**src/rtl/modulo_receptor_varredura_matriz_pkg.sv**
```systemverilog
`default_nettype none
// ============================================================================
// Module : modulo_receptor_varredura_matriz_pkg
// Brief  : Shared constants, FSM encoding and index helpers for the matrix
//          scan receiver.
// Rev    : 1.0 - initial release
// ============================================================================
package modulo_receptor_varredura_matriz_pkg;

  localparam int N_COL   = 5;
  localparam int N_LINE  = 7;
  localparam int FRAME_W = 35;

  typedef enum logic [1:0] {
    SYNC_WAIT  = 2'd0,
    COL_SETTLE = 2'd1,
    COL_DONE   = 2'd2
  } state_t;

  // Frame bit for a given line/column; column 0 lands on the high end of each line group.
  function automatic int bit_index(input int line, input int col);
    return N_COL * line + (N_COL - 1 - col);
  endfunction

  function automatic logic [2:0] col_index(input logic [N_COL-1:0] col_sel);
    logic [2:0] idx;
    idx = '0;
    for (int i = 0; i < N_COL; i++) begin
      if (col_sel[i]) idx = 3'(N_COL - 1 - i);
    end
    return idx;
  endfunction

  function automatic logic is_one_hot(input logic [N_COL-1:0] v);
    return (v != '0) && ((v & (v - 1'b1)) == '0);
  endfunction

endpackage
`default_nettype wire

```
**src/rtl/modulo_receptor_varredura_matriz_sincronizador.sv**
```systemverilog
`default_nettype none
// ============================================================================
// Module : modulo_sincronizador_2ff
// Brief  : Two-stage flip-flop synchroniser, parameterised width.
// Rev    : 1.0 - initial release
// ============================================================================
module modulo_sincronizador_2ff #(
  parameter int WIDTH = 1
) (
  input  logic             clk,
  input  logic             rst_n,
  input  logic [WIDTH-1:0] d,
  output logic [WIDTH-1:0] q
);

  logic [WIDTH-1:0] r_meta;
  logic [WIDTH-1:0] r_sync;

  always_ff @(posedge clk or negedge rst_n) begin
    if (!rst_n) begin
      r_meta <= '0;
      r_sync <= '0;
    end else begin
      r_meta <= d;
      r_sync <= r_meta;
    end
  end

  assign q = r_sync;

endmodule
`default_nettype wire

```
**src/rtl/modulo_receptor_varredura_matriz.sv**
```systemverilog
`default_nettype none
// ============================================================================
// Module : modulo_receptor_varredura_matriz
// Brief  : Receive end of the 5x7 LED matrix scan; rebuilds 35-bit frames and
//          delivers them over valid/ack. Optional MATRIZ_RX_CHANGE_ONLY_EN
//          drops frames identical to the last delivered one.
// Rev    : 1.0 - initial release
// ============================================================================
module modulo_receptor_varredura_matriz
  import modulo_receptor_varredura_matriz_pkg::*;
#(
  parameter int SETTLE_CYC  = 2,
  parameter int TIMEOUT_CYC = 4096
) (
  input  logic               clk,
  input  logic               clr,
  input  logic [N_COL-1:0]   m_col,
  input  logic [N_LINE-1:0]  m_line,
  input  logic               frame_ack,
  output logic [FRAME_W-1:0] frame_out,
  output logic               frame_valid,
  output logic               scan_err,
  output logic               scan_lost,
  output logic               overrun
);

  localparam logic [15:0] c_to_max  = 16'(TIMEOUT_CYC);
  localparam logic [15:0] c_to_last = 16'(TIMEOUT_CYC - 1);
  localparam logic        c_settle_imm = (SETTLE_CYC <= 1);

  logic [N_COL-1:0]   w_col_s;
  logic [N_LINE-1:0]  w_line_s;

  modulo_sincronizador_2ff #(.WIDTH(N_COL)) u_sync_col (
    .clk(clk), .rst_n(clr), .d(m_col), .q(w_col_s)
  );

  modulo_sincronizador_2ff #(.WIDTH(N_LINE)) u_sync_line (
    .clk(clk), .rst_n(clr), .d(m_line), .q(w_line_s)
  );

  state_t             r_state;
  logic [2:0]         r_idx;
  logic [4:0]         r_settle;
  logic [FRAME_W-1:0] r_buf;
  logic               r_complete;
  logic [N_COL-1:0]   r_col_prev;
  logic [15:0]        r_to_cnt;
  logic [FRAME_W-1:0] r_frame_out;
  logic               r_frame_valid;
  logic               r_scan_err;
  logic               r_scan_lost;
  logic               r_overrun;

  logic               w_blank, w_valid, w_illegal, w_same, w_adv;
  logic               w_err, w_enter, w_latch, w_settled, w_new_valid, w_timeout_hit, w_dup;
  logic [2:0]         w_c;
  logic [FRAME_W-1:0] w_slot_buf;

  assign w_blank   = (w_col_s == '0);
  assign w_valid   = is_one_hot(w_col_s);
  assign w_illegal = !w_blank && !w_valid;
  assign w_c       = col_index(w_col_s);
  assign w_same    = w_valid && (w_c == r_idx);
  // Successor of the last latched column; after column 4 a fresh column 0 starts the next frame.
  assign w_adv     = w_valid && (r_state == COL_DONE) &&
                     (((r_idx != 3'd4) && (w_c == r_idx + 3'd1)) ||
                      ((r_idx == 3'd4) && (w_c == 3'd0)));
  assign w_err     = (r_state != SYNC_WAIT) && (w_illegal || (w_valid && !w_same && !w_adv));
  assign w_enter   = (w_valid && (w_c == 3'd0) && ((r_state == SYNC_WAIT) || w_err)) || w_adv;
  assign w_settled = (int'(r_settle) + 1 >= SETTLE_CYC);
  assign w_latch   = ((r_state == COL_SETTLE) && w_same && w_settled) || (w_enter && c_settle_imm);

  assign w_new_valid   = w_valid && (w_col_s != r_col_prev);
  assign w_timeout_hit = (r_to_cnt == c_to_last) && !w_new_valid;

  always_comb begin
    w_slot_buf = r_buf;
    for (int l = 0; l < N_LINE; l++) begin
      w_slot_buf[6'(bit_index(l, int'(w_c)))] = ~w_line_s[l];
    end
  end

`ifdef MATRIZ_RX_CHANGE_ONLY_EN
  logic r_delivered;
  assign w_dup = r_delivered && (r_buf == r_frame_out);
`else
  assign w_dup = 1'b0;
`endif

  always_ff @(posedge clk or negedge clr) begin
    if (!clr) begin
      r_state       <= SYNC_WAIT;
      r_idx         <= '0;
      r_settle      <= '0;
      r_buf         <= '0;
      r_complete    <= 1'b0;
      r_col_prev    <= '0;
      r_to_cnt      <= '0;
      r_frame_out   <= '0;
      r_frame_valid <= 1'b0;
      r_scan_err    <= 1'b0;
      r_scan_lost   <= 1'b0;
      r_overrun     <= 1'b0;
`ifdef MATRIZ_RX_CHANGE_ONLY_EN
      r_delivered   <= 1'b0;
`endif
    end else begin
      r_scan_err <= 1'b0;
      r_complete <= 1'b0;
      r_col_prev <= w_col_s;

      if (w_new_valid)            r_to_cnt <= '0;
      else if (r_to_cnt != c_to_max) r_to_cnt <= r_to_cnt + 16'd1;

      if (w_timeout_hit) begin
        r_scan_lost <= 1'b1;
        r_state     <= SYNC_WAIT;
        r_buf       <= '0;
        r_settle    <= '0;
      end else begin
        if ((r_state == COL_SETTLE) && !w_err) begin
          if (w_same)       r_settle <= r_settle + 5'd1;
          else if (w_blank) r_settle <= '0;
        end
        if (w_err) begin
          r_scan_err <= 1'b1;
          r_buf      <= '0;
          r_state    <= SYNC_WAIT;
        end
        if (w_enter) begin
          r_state  <= COL_SETTLE;
          r_idx    <= w_c;
          r_settle <= 5'd1;
        end
        if (w_latch) begin
          r_buf      <= w_slot_buf;
          r_state    <= COL_DONE;
          r_idx      <= w_c;
          r_complete <= (w_c == 3'd4);
          if (w_c == 3'd0) r_scan_lost <= 1'b0;
        end
      end

      // A completion in the ack cycle replaces the frame rather than clearing valid.
      if (r_complete && !w_dup) begin
        if (!r_frame_valid || frame_ack) begin
          r_frame_out   <= r_buf;
          r_frame_valid <= 1'b1;
`ifdef MATRIZ_RX_CHANGE_ONLY_EN
          r_delivered   <= 1'b1;
`endif
        end else begin
          r_overrun <= 1'b1;
        end
      end else if (frame_ack) begin
        r_frame_valid <= 1'b0;
      end
    end
  end

  assign frame_out   = r_frame_out;
  assign frame_valid = r_frame_valid;
  assign scan_err    = r_scan_err;
  assign scan_lost   = r_scan_lost;
  assign overrun     = r_overrun;

endmodule
`default_nettype wire

```
**config.mk**
```make
export PLATFORM = ihp-sg13g2
export DESIGN_NAME = modulo_receptor_varredura_matriz
export DESIGN_NICKNAME = d
export VERILOG_FILES = /design/src/rtl/modulo_receptor_varredura_matriz_pkg.sv /design/src/rtl/modulo_receptor_varredura_matriz_sincronizador.sv /design/src/rtl/modulo_receptor_varredura_matriz.sv
export SDC_FILE = /design/constraint.sdc
export NUM_CORES = 1
export LEC_CHECK = 0
export ABC_AREA = 1
export BUFFER_PORTS_ARGS = -buffer_cell sg13g2_buf_4
export CAP_MARGIN = 20
export CELL_PAD_IN_SITES_DETAIL_PLACEMENT = 2
export CELL_PAD_IN_SITES_GLOBAL_PLACEMENT = 2
export CORE_AREA = 20 20 181 184
export DETAILED_ROUTE_END_ITERATION = 10
export DIE_AREA = 0 0 201 204
export PLACE_DENSITY = 0.81
export SLEW_MARGIN = 5
export SYNTH_ARGS = -nofsm -noshare
export SYNTH_HDL_FRONTEND = slang
export SYNTH_SLANG_ARGS = --single-unit
```
**constraint.sdc**
```tcl
create_clock -name clk -period 2.85 [get_ports clk]
set_input_delay 0.1425 -clock clk [delete_from_list [all_inputs] [get_ports clk]]
set_output_delay 0.1425 -clock clk [all_outputs]
set_load 0.01 [all_outputs]
```
==> results of run 1 <==
how the worst min path moves through the flow:
stage / endpoint / slack, ns / start
final: u_sync_line.q[0] / 0.18 / u_sync_line.r_meta[0]
after global routing: u_sync_line.q[3] / 0.12 / u_sync_line.r_meta[3]
after CTS: u_sync_line.q[0] / 0.18 / u_sync_line.r_meta[0]
after detailed placement: u_sync_line.q[2] / 0.19 / u_sync_line.r_meta[2]
after global placement: u_sync_line.q[1] / 0.18 / u_sync_line.r_meta[1]
after floorplan: u_sync_col.r_meta[0] / 0.17 / m_col[0]
cell families after synthesis:
kind of cell | count (synthesis)
and+or+nand+nor | 261
DFF | 124
buffers and inverters | 55
muxes | 32
AOI/OAI and AO/OA | 14
xor gates and xnor gates | 11
other | 1
placed cells by master, fill, tap and decap left out:
cell type / count
a21oi_2: 3
dfrbpq_1: 124
nand4_1: 13
nand3_1: 26
mux2_1: 32
inv_2: 2
a22oi_1: 1
and2_1: 4
dlygate4sd3_1: 14
nor4_1: 2
nor2_1: 38
nor2b_1: 4
nand2b_1: 1
or3_1: 1
inv_4: 1
inv_1: 40
xor2_1: 2
and3_1: 3
nand2b_2: 1
nand2_1: 108
nor3_1: 20
nor2b_2: 3
nor3_2: 2
buf_2: 2
and4_1: 1
tielo: 3
buf_8: 33
buf_16: 16
buf_1: 28
nor2_2: 9
buf_4: 50
o21ai_1: 7
a21oi_1: 3
xnor2_1: 9
nand2_2: 25
power breakdown:
group | internal (mW) | switching [mW] | total [mW]
clock | 1.67 | 0.655 | 2.32
sequential | 2.45 | 0.0399 | 2.49
combinational | 0.0939 | 0.173 | 0.267
worst max-delay path: cells and delay by family (launching register included):
| family | cells | cell delay [ns] |
|---|---|---|
| buffers and inverters | 1 | 0.09 |
| AND/OR/NAND/NOR | 10 | 1.20 |
| AO/OA/AOI/OAI | 1 | 0.45 |
| flip-flops | 1 | 0.27 |
per-layer routing:
layer   up-vias  track usage  share of wire  wire [um]
Metal4        0     0.000532          0.011        209
Metal5        -            0              0          0
Metal2     1776        0.172           0.59      11100
Metal3       24       0.0916           0.40       7420
Metal1     1986            -              -          -
layout make-up:
cell class	instances	area share
inverters	39	0.0182
flip-flops and latches	124	0.500
clock buffers	49	0.124
multi-input cells	318	0.258
tie cells	3	0.00179
repair buffers	94	0.0968
clock inverters	4	0.00179
state kept, by name, indices dropped and copies added, names as in the netlist:
signal and cells:
u_sync_col.r_meta 5, frame_out 32, r_complete 1, r_buf 32
overrun 1, u_sync_line.q 7, r_col_prev 5, frame_valid 1
u_sync_line.r_meta 7, r_settle 5, scan_lost 1, r_to_cnt 16
u_sync_col.q 5, r_idx 3, r_state 2, scan_err 1
timing repair:
| item | 4_1_cts | 5_1_grt |
|---|---|---|
| endpoints found under the setup margin | 0 | 0 |
| endpoints found under the hold margin | 17 | 0 |
| hold buffers | 14 | 0 |
per-stage QoR:
stage,setup slack [ns],cells,hold slack (ns),util,instance area (um^2)
floorplan,1.27,500,0.175,-,9640
detailed placement,0.717,564,0.185,0.407,10400
finish,0.737,631,0.176,0.476,12100
CTS,0.703,631,0.179,0.476,12100
global placement,0.899,564,0.185,0.407,10400
global route,0.542,631,0.116,0.476,12100
==> run summary, run 1 <==
DIE
------------------------------------------------------------------------------------------------------
Die Footprint                                                                               41000 um^2
Ports                                                                                               54
DIE WIDTH                                                                                       201 um
Initial Utilization                                                                              0.377
Core ar.                                                                                    25500 um^2
Number of well taps                                                                                  0
Vertical extent of the die                                                                      204 um
Number of standard-cell rows in the floorplan                                                       42

TIMING
------------------------------------------------------------------------------------------------------
Count of final setup violators                                                                       0
Fin. max-slew vios                                                                                   0
Unrepaired setup endpoints after global routing                                                     no
Max Clock Skew                                                                               0.0209 ns
Hold Vio Cnt, Final                                                                                  0
Pins over their fanout limit                                                                         1
Worst max-slew margin expressed relative to the limit                                            0.794
Highest achievable clock rate                                                                0.473 GHz
Total negative slack                                                                              0 ns
Final period demand of the worst path                                                          2.11 ns
Worst-Margin Slew                                                                             0.515 ns
Final worst path period share                                                                    0.741

LOGIC SYNTHESIS
------------------------------------------------------------------------------------------------------
Cell types with the largest area share after synthesis                                    dfrbpq_1 (63%), nand2_1 (8.1%), mux2_1 (6.0%), nor2_1 (2.9%), nand2_2 (2.8%)
Seq cells post-synth                                                                               124
Area leader, netlist                                                                          dfrbpq_1
Area fraction of the dominant cell type after synthesis                                          0.631
Most frequently used cell type in the post-synthesis netlist                                  dfrbpq_1
Warnings from Yosys                                                                                  1
Complex-gate fraction of the synthesized area                                                   0.0151
Mux share of post-synthesis cell area                                                           0.0603
Netlist area before placement                                                                9630 um^2
Combinational family with the most area after synthesis                                   simple AND/OR/NAND/NOR gates
Xor and xnor fraction of the mapped netlist area                                                0.0166
Mean area per synthesized cell                                                               19.3 um^2
Most frequently used flop master after synthesis                                              dfrbpq_1
Simple-gate share of the synthesized area                                                        0.233
Count of cell types in the netlist                                                                  34
Count of mapped cells out of synthesis                                                             498
Proportion of synthesized chip area in sequential cells                                          0.631
Most frequent cells after synthesis                                                       dfrbpq_1 (124), nand2_1 (108), nor2_1 (38), inv_1 (36), mux2_1 (32)

DRT
------------------------------------------------------------------------------------------------------
Count of antenna-violating nets left after detailed routing                                          0
Routed wire length                                                                            18700 um
Count of routing violations after the opening detailed-route iteration                             109
Total vias in the final route                                                                     3786
Average wire length per cell after detail routing                                              29.7 um
Via density per instance                                                                          6.00
DR DRC count                                                                                         0
Length of the first detailed-routing pass in iterations                                              4

CTS
------------------------------------------------------------------------------------------------------
Post-cts repair resize count                                                                         0
Post-CTS setup-driven buffer insertion count                                                         0
H-tree Lvls                                                                                          5
Clock Sink Count                                                                                   124
Max Root-Sink Buffers                                                                                3
Clock transition at the register clock pins on the worst setup and hold paths after CTS        0.02 ns
Clock latency on the worst-skew pair                                                           0.38 ns
CTS tree                                                                                          done
Clock root buffer                                                                                buf_8
Total clock buffers created by CTS                                                                  49

GLOBAL ROUTE
------------------------------------------------------------------------------------------------------
Largest net degree at the start of global routing                                                   17
Global-route congestion overflow total                                                               0
First-pass GRT wire length                                                                    29900 um
Initial antenna violation count                                                                      0
GRT Total Usage                                                                                 0.0640
Via count of the first global-routing pass                                                        4272

SETUP PATH
------------------------------------------------------------------------------------------------------
Top fanout value on the critical path                                                                8
Delay of the slowest critical-path stage                                                       0.45 ns
R2r worst-path depth                                                                                12
Crit path cell chain                                                                      inv_1 > nor2_1 > nor2_1 > nor2_1 > nor2_1 > nor3_2 > and2_1 > and3_1 > nand2_2 > o21ai_1 > nand2_2 > nand2_2
Termination of the worst setup path                                                          r_buf[31]
Setup crit end kind                                                                               flop
Endpoint of the worst register-to-register path                                              r_buf[31]
Source of the critical timing path                                                        u_sync_col.q[1]
Critical path arrival                                                                          2.36 ns
Most frequent cell on the critical path                                                         nor2_1
Type of element launching the critical path                                                       flop
Worst Setup Path Type                                                                          reg2reg
Slack of the worst reg-to-reg path                                                             0.74 ns
Startpoint of the most critical register-to-register path                                 u_sync_col.q[1]
Crit path required time                                                                        3.10 ns
Cell with the largest stage delay on the worst path                                            o21ai_1

RUN STATUS
------------------------------------------------------------------------------------------------------
Violations in the final reports                                                           max-fanout violations
Status                                                                                    finished, violations left

PWR
------------------------------------------------------------------------------------------------------
Overall power after layout                                                                     5.07 mW
Peak supply drop                                                                               24.7 mV
Leakage component of the power                                                                  924 nW
P per Cell Area                                                                            418 nW/um^2

LAYOUT
------------------------------------------------------------------------------------------------------
Total area of multi-input combinational cells                                                3130 um^2
Area delta synth->final                                                                          26.2%
Nets                                                                                               644
Fill cell total of the finished layout                                                            1521
Total inserted antenna cells                                                                         0
Share of layout cells above drive strength 1                                                     0.233
Area taken by flip-flops and latches                                                         6070 um^2

PLACEMENT
------------------------------------------------------------------------------------------------------
RePlAce Congestion                                                                               0.489
Port Buffers                                                                                        50
HPWL Detailed                                                                                 13500 um

MIN PATH
------------------------------------------------------------------------------------------------------
Number of stages on the worst hold path                                                              0
Min-delay worst type                                                                           reg2reg

JOB
------------------------------------------------------------------------------------------------------
Number of maximum-capacitance constraint violations                                                  0

Power figures use the tool's default switching activity.
==> run 2, diff against run 1 <==
--- a/config.mk
+++ b/config.mk
@@ -5,15 +5,15 @@
 export SDC_FILE = /design/constraint.sdc
 export NUM_CORES = 1
 export LEC_CHECK = 0
-export ABC_AREA = 1
+export ABC_AREA = 0
 export BUFFER_PORTS_ARGS = -buffer_cell sg13g2_buf_4
 export CAP_MARGIN = 20
 export CELL_PAD_IN_SITES_DETAIL_PLACEMENT = 2
 export CELL_PAD_IN_SITES_GLOBAL_PLACEMENT = 2
-export CORE_AREA = 20 20 181 184
+export CORE_AREA = 20 20 185 188
 export DETAILED_ROUTE_END_ITERATION = 10
-export DIE_AREA = 0 0 201 204
-export PLACE_DENSITY = 0.81
+export DIE_AREA = 0 0 205 208
+export PLACE_DENSITY = 0.82
 export SLEW_MARGIN = 5
 export SYNTH_ARGS = -nofsm -noshare
 export SYNTH_HDL_FRONTEND = slang
==> constraint.sdc (replaced) <==
create_clock -name clk -period 1.9 [get_ports clk]
set_input_delay 0.095 -clock clk [delete_from_list [all_inputs] [get_ports clk]]
set_output_delay 0.095 -clock clk [all_outputs]
set_load 0.01 [all_outputs]
==> run 2 against run 1 <==
  * The run still ends with max-fanout violations unresolved
  * Die area up 4.0%
  * Final cell count up 3.6%
  * Sequential power up 47%
  * Count of clock-buffer cells in the layout unchanged
  * Hold slack better by 0.011 ns
  * First-iteration DRC count up 24%
  * Synthesized cell count unchanged
  * Fmax up 19%
  * Register-to-register slack worse by 0.62 ns
  * Cell area up 5.5%
==> run summary, run 2 <==
LAYOUT
------------------------------------------------------------------------------------------------------
Final Core Density                                                                               0.479   +0.00298
Share of layout cells above drive strength 1                                                     0.191   -0.0418
Total inserted antenna cells                                                                         0   unchanged
Nets                                                                                               667   +3.6%
Most frequent cells in the layout                                                         dfrbpq_1 (124), buf_1 (62), buf_4 (53)
Most frequent standard cell in the layout excluding fill and tap cells                        dfrbpq_1
Area delta synth->final                                                                          26.1%   about the same

GLOBAL ROUTE
------------------------------------------------------------------------------------------------------
Largest net degree at the start of global routing                                                   17   unchanged
Via count of the first global-routing pass                                                        4625   +8.3%
First-pass GRT wire length                                                                    32700 um   +9.6%
Global-route congestion overflow total                                                               0   unchanged
GRT Total Usage                                                                                 0.0665   +0.00248
Initial antenna violation count                                                                      0   unchanged

TIMING
------------------------------------------------------------------------------------------------------
Worst max-slew margin expressed relative to the limit                                            0.871   +0.0770
Hold Vio Cnt, Final                                                                                  0   unchanged
Final worst path period share                                                                    0.936   +0.195
Fin. max-slew vios                                                                                   0   unchanged
Worst-Margin Slew                                                                             0.322 ns   -0.193 ns
Final period demand of the worst path                                                          1.78 ns   -0.334 ns
Fin worst setup slack                                                                         0.121 ns   -0.616 ns
Max Clock Skew                                                                              0.00980 ns   -0.0111 ns
Highest achievable clock rate                                                                0.562 GHz   +19%
Count of final setup violators                                                                       0   unchanged
Pins over their fanout limit                                                                         1   unchanged

DIE
------------------------------------------------------------------------------------------------------
Number of standard-cell rows in the floorplan                                                       43   +2.4%
Number of well taps                                                                                  0   unchanged
Die Footprint                                                                               42600 um^2   +4.0%
DIE WIDTH                                                                                       205 um   +2.0%
Vertical extent of the die                                                                      208 um   +2.0%
Core ar.                                                                                    26800 um^2   +4.8%
Ports                                                                                               54   unchanged
Initial Utilization                                                                              0.380   +0.00271

CTS
------------------------------------------------------------------------------------------------------
Clock root buffer                                                                                buf_8
Clock Sink Count                                                                                   124   unchanged
H-tree Lvls                                                                                          5   unchanged
Clock latency on the worst-skew pair                                                           0.37 ns   about the same
Max Root-Sink Buffers                                                                                3   unchanged
CTS tree                                                                                          done
Total clock buffers created by CTS                                                                  49   unchanged
Clock transition at the register clock pins on the worst setup and hold paths after CTS        0.02 ns   about the same

SETUP PATH
------------------------------------------------------------------------------------------------------
Source of the critical timing path                                                        u_sync_col.q[4]
Endpoint of the worst register-to-register path                                               r_buf[6]
Slack of the worst reg-to-reg path                                                             0.12 ns   -0.62 ns
Delay of the slowest critical-path stage                                                       0.25 ns   -0.20 ns
Termination of the worst setup path                                                           r_buf[6]
Crit path required time                                                                        2.14 ns   -0.96 ns
Top fanout value on the critical path                                                                8   unchanged
Type of element launching the critical path                                                       flop
Worst Setup Path Type                                                                          reg2reg
Cell with the largest stage delay on the worst path                                           dfrbpq_1
Setup crit end kind                                                                               flop
Crit path cell chain                                                                      buf_1 > nor2_2 > and3_1 > xnor2_1 > o21ai_1 > a21o_1 > nor2_2 > buf_1 > o21ai_1
Critical path arrival                                                                          2.02 ns   -0.34 ns
Startpoint of the most critical register-to-register path                                 u_sync_col.q[4]
R2r worst-path depth                                                                                 9   -3

DRT
------------------------------------------------------------------------------------------------------
Average wire length per cell after detail routing                                              31.9 um   +7.3%
Routed wire length                                                                            20800 um   +11%
Total vias in the final route                                                                     4213   +11%
Via density per instance                                                                          6.44   +7.4%
Length of the first detailed-routing pass in iterations                                              4   unchanged
Count of antenna-violating nets left after detailed routing                                          0   unchanged
Count of routing violations after the opening detailed-route iteration                             135   +24%
DR DRC count                                                                                         0   unchanged

LOGIC SYNTHESIS
------------------------------------------------------------------------------------------------------
Mean area per synthesized cell                                                               20.4 um^2   +5.6%
Proportion of synthesized chip area in sequential cells                                          0.598   -0.0333
Count of cell types in the netlist                                                                  35   +2.9%
Netlist area before placement                                                               10200 um^2   +5.6%
Seq cells post-synth                                                                               124   unchanged
Most frequently used cell type in the post-synthesis netlist                                  dfrbpq_1
Warnings from Yosys                                                                                  1   unchanged
Most frequently used flop master after synthesis                                              dfrbpq_1
Area leader, netlist                                                                          dfrbpq_1
Area fraction of the dominant cell type after synthesis                                          0.598   -0.0333
Cell types with the largest area share after synthesis                                    dfrbpq_1 (60%), mux2_1 (6.1%), o21ai_1 (3.9%), or3_1 (3.9%), nand3_1 (3.7%)
Count of mapped cells out of synthesis                                                             498   unchanged
Most frequent cells after synthesis                                                       dfrbpq_1 (124), o21ai_1 (44), nand3_1 (42), mux2_1 (34), or3_1 (31)

PLACEMENT
------------------------------------------------------------------------------------------------------
Port Buffers                                                                                        50   unchanged
Worst slack at placement                                                                     0.0287 ns   -0.688 ns
RePlAce Congestion                                                                               0.497   +1.7%
HPWL Detailed                                                                                 14400 um   +6.7%

MIN PATH
------------------------------------------------------------------------------------------------------
Min-delay worst type                                                                           reg2reg

PWR
------------------------------------------------------------------------------------------------------
Leakage component of the power                                                                  967 nW   +4.6%
P per Cell Area                                                                            576 nW/um^2   +38%
Peak supply drop                                                                               6.95 mV   -72%

RUN STATUS
------------------------------------------------------------------------------------------------------
Status                                                                                    finished, violations left
Violations in the final reports                                                           max-fanout violations

JOB
------------------------------------------------------------------------------------------------------
Number of maximum-capacitance constraint violations                                                  0   unchanged

## run 2: changes by cell type in the layout (fill, tap and decap cells not counted), moves of 16 or more
cell / before / now
o21ai_1: 7 / 44
inv_1: 40 / 17
or3_1: 1 / 31
nand3_1: 26 / 42
nand2_2: 25 / 0
buf_1: 28 / 62
nand2_1: 108 / 24
## run 2: repair_timing
item,in CTS,in global routing
pin swaps,0,2
setup buffers,0,8
hold endpoints to repair,15,0
setup endpoints to repair,6,24
gates resized for setup,1,4
hold buffers,14,0
## run 2: final cells by class
cell class	count	area, um^2
flip-flops and latches	124	6070
inverters	13	70.8
repair buffers	144	1630
fillers	1591	13900
clock buffers	49	1500
multi-input cells	317	3490
clock inverters	4	21.8
tie cells	3	21.8
## run 2: metal layers
metal | up-vias | track usage | wire length (um)
Metal5 | - | 0 | 0
Metal4 | 0 | 0.000317 | 161
Metal3 | 31 | 0.0932 | 8270
Metal2 | 2027 | 0.184 | 12400
Metal1 | 2155 | - | -
## run 2: worst max-delay path: cells and delay by family (launching register included)
| family | cells | cell delay [ns] |
|---|---|---|
| compound gates | 3 | 0.38 |
| xor+xnor | 1 | 0.12 |
| flops | 1 | 0.25 |
| simple gates | 3 | 0.54 |
| buf+inv | 2 | 0.36 |
## run 2: cell families (layout without fill, tap and decap cells)
| kind of cell | count (synthesis) | in the layout | share of synthesized area |
|---|---|---|---|
| compound gates | 74 | 74 | 0.0725 |
| xor+xnor | 22 | 22 | 0.0314 |
| buf+inv | 56 | 210 | 0.0582 |
| flops | 124 | 124 | 0.598 |
| mux | 34 | 34 | 0.0607 |
| other cells | 1 | 3 | 0.000714 |
| simple gates | 187 | 187 | 0.179 |
## run 2: worst min-delay path by stage
stage                     cells past startpoint                  from                    end  slack [ns]
final                                         0  u_sync_col.r_meta[4]        u_sync_col.q[4]        0.19
after global routing                          2              m_col[2]   u_sync_col.r_meta[2]        0.17
after CTS                                     2             m_line[4]  u_sync_line.r_meta[4]        0.18
after detailed placement                      0  u_sync_col.r_meta[0]        u_sync_col.q[0]        0.19
after global placement                        0  u_sync_col.r_meta[1]        u_sync_col.q[1]        0.19
after floorplan                               0              m_col[0]   u_sync_col.r_meta[0]        0.13
## run 2: metrics by stage
step	instances	power (mW)	area, um^2	setup TNS (ns)	hold WS (ns)
global route	654	7.57	12800	-0.00742	0.172
detailed placement	579	3.87	11000	0	0.186
floorplan	500	3.79	10200	0	0.127
CTS	646	7.40	12700	0	0.180
global placement	579	3.85	11000	0	0.186
finish	654	7.37	12800	0	0.187
## run 2: report_power, final
| group | total, mW | internal [mW] | switching (mW) |
|---|---|---|---|
| clock | 3.51 | 2.50 | 1.01 |
| sequential | 3.66 | 3.61 | 0.0520 |
| combinational | 0.208 | 0.0936 | 0.114 |
==> run 3, diff against run 2 <==
--- a/config.mk
+++ b/config.mk
@@ -10,11 +10,12 @@
 export CAP_MARGIN = 20
 export CELL_PAD_IN_SITES_DETAIL_PLACEMENT = 2
 export CELL_PAD_IN_SITES_GLOBAL_PLACEMENT = 2
-export CORE_AREA = 20 20 185 188
+export CORE_AREA = 20 20 187 190
 export DETAILED_ROUTE_END_ITERATION = 10
-export DIE_AREA = 0 0 205 208
-export PLACE_DENSITY = 0.82
+export DIE_AREA = 0 0 207 210
+export PLACE_DENSITY = 0.81
 export SLEW_MARGIN = 5
 export SYNTH_ARGS = -nofsm -noshare
 export SYNTH_HDL_FRONTEND = slang
+export SYNTH_HIERARCHICAL = 1
 export SYNTH_SLANG_ARGS = --single-unit
==> run 3 against run 2 <==
  * The flow still finishes with violations (max-fanout violations)
  * Utilization fell by 1.9 points
  * Fmax fell by 5.8%
  * Combinational power up 16%
  * Largest power group unchanged
==> run summary, run 3 <==
LAYOUT
------------------------------------------------------------------------------------------------------
Most frequent standard cell in the layout excluding fill and tap cells                        dfrbpq_1
Area delta synth->final                                                                          25.4%
Most frequent cells in the layout                                                         dfrbpq_1 (123), nand2_1 (76), buf_1 (64)
Nets                                                                                               680   +1.9%
Fill cell total of the finished layout                                                            1695   +6.5%
Total inserted antenna cells                                                                         0   unchanged
Share of layout cells above drive strength 1                                                     0.193   +0.00227

DRT
------------------------------------------------------------------------------------------------------
Count of routing violations after the opening detailed-route iteration                             273   +100%
Length of the first detailed-routing pass in iterations                                              4   unchanged
Total vias in the final route                                                                     4355   +3.4%
Routed wire length                                                                            24100 um   +15%
Via density per instance                                                                          6.53   +1.4%
Average wire length per cell after detail routing                                              36.1 um   +13%
Count of antenna-violating nets left after detailed routing                                          0   unchanged
DR DRC count                                                                                         0   unchanged

DIE
------------------------------------------------------------------------------------------------------
DIE WIDTH                                                                                       207 um   +0.98%
Initial Utilization                                                                              0.366   -0.0134
Vertical extent of the die                                                                      210 um   +0.96%
Number of standard-cell rows in the floorplan                                                       44   +2.3%
Ports                                                                                               54   unchanged
Die Footprint                                                                               43500 um^2   +1.9%
Number of well taps                                                                                  0   unchanged
Core ar.                                                                                    27700 um^2   +3.5%

LOGIC SYNTHESIS
------------------------------------------------------------------------------------------------------
Proportion of synthesized chip area in sequential cells                                          0.599   +0.000752
Area leader, netlist                                                                          dfrbpq_1
Warnings from Yosys                                                                                  5   +4
Most frequently used cell type in the post-synthesis netlist                                  dfrbpq_1
Count of mapped cells out of synthesis                                                             510   +2.4%
Count of cell types in the netlist                                                                  36   +2.9%
Mean area per synthesized cell                                                               19.9 um^2   -2.5%
Cell types with the largest area share after synthesis                                    dfrbpq_1 (60%), mux2_1 (5.7%), nand2_1 (5.5%), o21ai_1 (4.3%), nor2_1 (2.1%)
Most frequent cells after synthesis                                                       dfrbpq_1 (124), nand2_1 (77), o21ai_1 (48), mux2_1 (32), nor2_1 (30)
Most frequently used flop master after synthesis                                              dfrbpq_1
Netlist area before placement                                                               10100 um^2   -0.12%
Seq cells post-synth                                                                               124   unchanged
Area fraction of the dominant cell type after synthesis                                          0.599   +0.000752

SETUP PATH
------------------------------------------------------------------------------------------------------
Type of element launching the critical path                                                       flop
Setup crit end kind                                                                               flop
Crit path cell chain                                                                      buf_2 > nor2b_1 > o21ai_1 > a221oi_1 > buf_1 > nand3_1 > and3_1 > a21o_2 > buf_1 > o21ai_1
Top fanout value on the critical path                                                                7   -1
Critical path arrival                                                                          2.07 ns   +0.05 ns
Slack of the worst reg-to-reg path                                                             0.01 ns   -0.11 ns
Cell with the largest stage delay on the worst path                                           a221oi_1
Delay of the slowest critical-path stage                                                       0.23 ns   -0.02 ns
Crit path required time                                                                        2.09 ns   -0.05 ns
Worst Setup Path Type                                                                          reg2reg

GLOBAL ROUTE
------------------------------------------------------------------------------------------------------
Global-route congestion overflow total                                                               0   unchanged
GRT Total Usage                                                                                 0.0748   +0.00826
Initial antenna violation count                                                                      1   +1
Largest net degree at the start of global routing                                                   17   unchanged
Via count of the first global-routing pass                                                        4658   +0.71%
First-pass GRT wire length                                                                    36300 um   +11%

CTS
------------------------------------------------------------------------------------------------------
Clock latency on the worst-skew pair                                                           0.37 ns   about the same
Clock Sink Count                                                                                   124   unchanged
Clock root buffer                                                                                buf_8
Total clock buffers created by CTS                                                                  49   unchanged
Clock transition at the register clock pins on the worst setup and hold paths after CTS        0.03 ns   about the same
Max Root-Sink Buffers                                                                                3   unchanged
CTS tree                                                                                          done
H-tree Lvls                                                                                          5   unchanged

TIMING
------------------------------------------------------------------------------------------------------
Max Clock Skew                                                                               0.0104 ns   +0.000624 ns
Worst hold slack                                                                              0.191 ns   +0.00352 ns
Hold Vio Cnt, Final                                                                                  0   unchanged
Fin worst setup slack                                                                        0.0122 ns   -0.109 ns
Pins over their fanout limit                                                                         1   unchanged
Final worst path period share                                                                    0.994   +0.0575
Total negative slack                                                                              0 ns   unchanged
Worst max-slew margin expressed relative to the limit                                            0.858   -0.0132
Final period demand of the worst path                                                          1.89 ns   +0.109 ns
Count of final setup violators                                                                       0   unchanged
Highest achievable clock rate                                                                0.530 GHz   -5.8%
Worst-Margin Slew                                                                             0.356 ns   +0.0332 ns
Fin. max-slew vios                                                                                   0   unchanged

RUN STATUS
------------------------------------------------------------------------------------------------------
Violations in the final reports                                                           max-fanout violations
Status                                                                                    finished, violations left

PLACEMENT
------------------------------------------------------------------------------------------------------
Worst slack at placement                                                                      0.112 ns   +0.0837 ns
Port Buffers                                                                                        50   unchanged
HPWL Detailed                                                                                 15500 um   +7.3%
RePlAce Congestion                                                                               0.492   -0.99%

PWR
------------------------------------------------------------------------------------------------------
Leakage component of the power                                                                 1020 nW   +5.8%
P per Cell Area                                                                            587 nW/um^2   +2.0%
Peak supply drop                                                                               8.91 mV   +28%

JOB
------------------------------------------------------------------------------------------------------
Number of maximum-capacitance constraint violations                                                  0   unchanged

MIN PATH
------------------------------------------------------------------------------------------------------
Min-delay worst type                                                                           reg2reg

[run 3: changes by cell type after synthesis, moves of 5 or more]
cell / delta
a221oi_1: -5
nor2b_1: +6
nand2_1: +53
or3_1: -26
nand3_1: -28
[run 3: worst paths after layout]
check                                           start                     to  cells after the start
worst max-delay path                  u_sync_col/q[2]              r_buf[27]                     10
worst min-delay path            u_sync_line/r_meta[0]       u_sync_line/q[0]                      0
worst max register to register        u_sync_col/q[2]              r_buf[27]                     10
worst min register to register  u_sync_line/r_meta[0]       u_sync_line/q[0]                      0
max in group asynchronous                         clr          frame_out[26]                      4
min in group asynchronous                         clr  u_sync_line/r_meta[4]                      2
[run 3: cell type report]
cell class / instances / area [um^2] / share of cell area
Clock inverter: 4 / 21.8 / 0.00171
Multi-Input combinational cell: 334 / 3450 / 0.271
Timing Repair Buffer: 141 / 1590 / 0.125
Sequential cell: 124 / 6080 / 0.477
Clock buffer: 49 / 1500 / 0.118
Inverter: 12 / 67.1 / 0.00527
Tie cell: 3 / 21.8 / 0.00171
[run 3: what timing repair did]
item | in CTS | in global routing
endpoints found under the hold margin | 15 | 0
setup endpoints to repair | 0 | 30
setup buffers | 0 | 12
resized for setup | 0 | 7
hold buffers | 14 | 0
[run 3: report_power, final]
part / internal [mW] / total [mW] / switching [mW]
Clock: 2.50 / 3.56 / 1.06
Combinational: 0.103 / 0.241 / 0.138
Sequential: 3.62 / 3.67 / 0.0544
[run 3: kinds of logic (layout without fill, tap and decap cells)]
group,Yosys count,in the layout,share of synthesized area
AOI/OAI and AO/OA,69,69,0.0638
xor gates and xnor gates,21,21,0.0300
buffers and inverters,51,206,0.0615
DFF,124,124,0.599
muxes,32,32,0.0572
other,1,3,0.000715
and+or+nand+nor,212,212,0.188
[run 3: stage by stage]
stage | instances | total power, mW | util | cell area (um^2)
5_1_grt | 667 | 7.67 | 0.460 | 12700
2_1_floorplan | 512 | 3.81 | - | 10200
3_3_place_gp | 588 | 3.88 | 0.392 | 10900
6_report | 667 | 7.47 | 0.460 | 12700
3_5_place_dp | 588 | 3.90 | 0.392 | 10900
4_1_cts | 655 | 7.46 | 0.456 | 12600
[run 3: critical path: cells and delay by family, from the launching register on]
kind,cells,cell delay (ns)
compound gates,4,0.75
buf+inv,3,0.41
flops,1,0.22
simple gates,3,0.33
[run 3: metal layers]
layer	vias up	wire, um	track usage
Metal5	-	0	0
Metal4	0	977	0.00272
Metal3	87	9210	0.102
Metal2	2137	13900	0.205
Metal1	2131	-	-
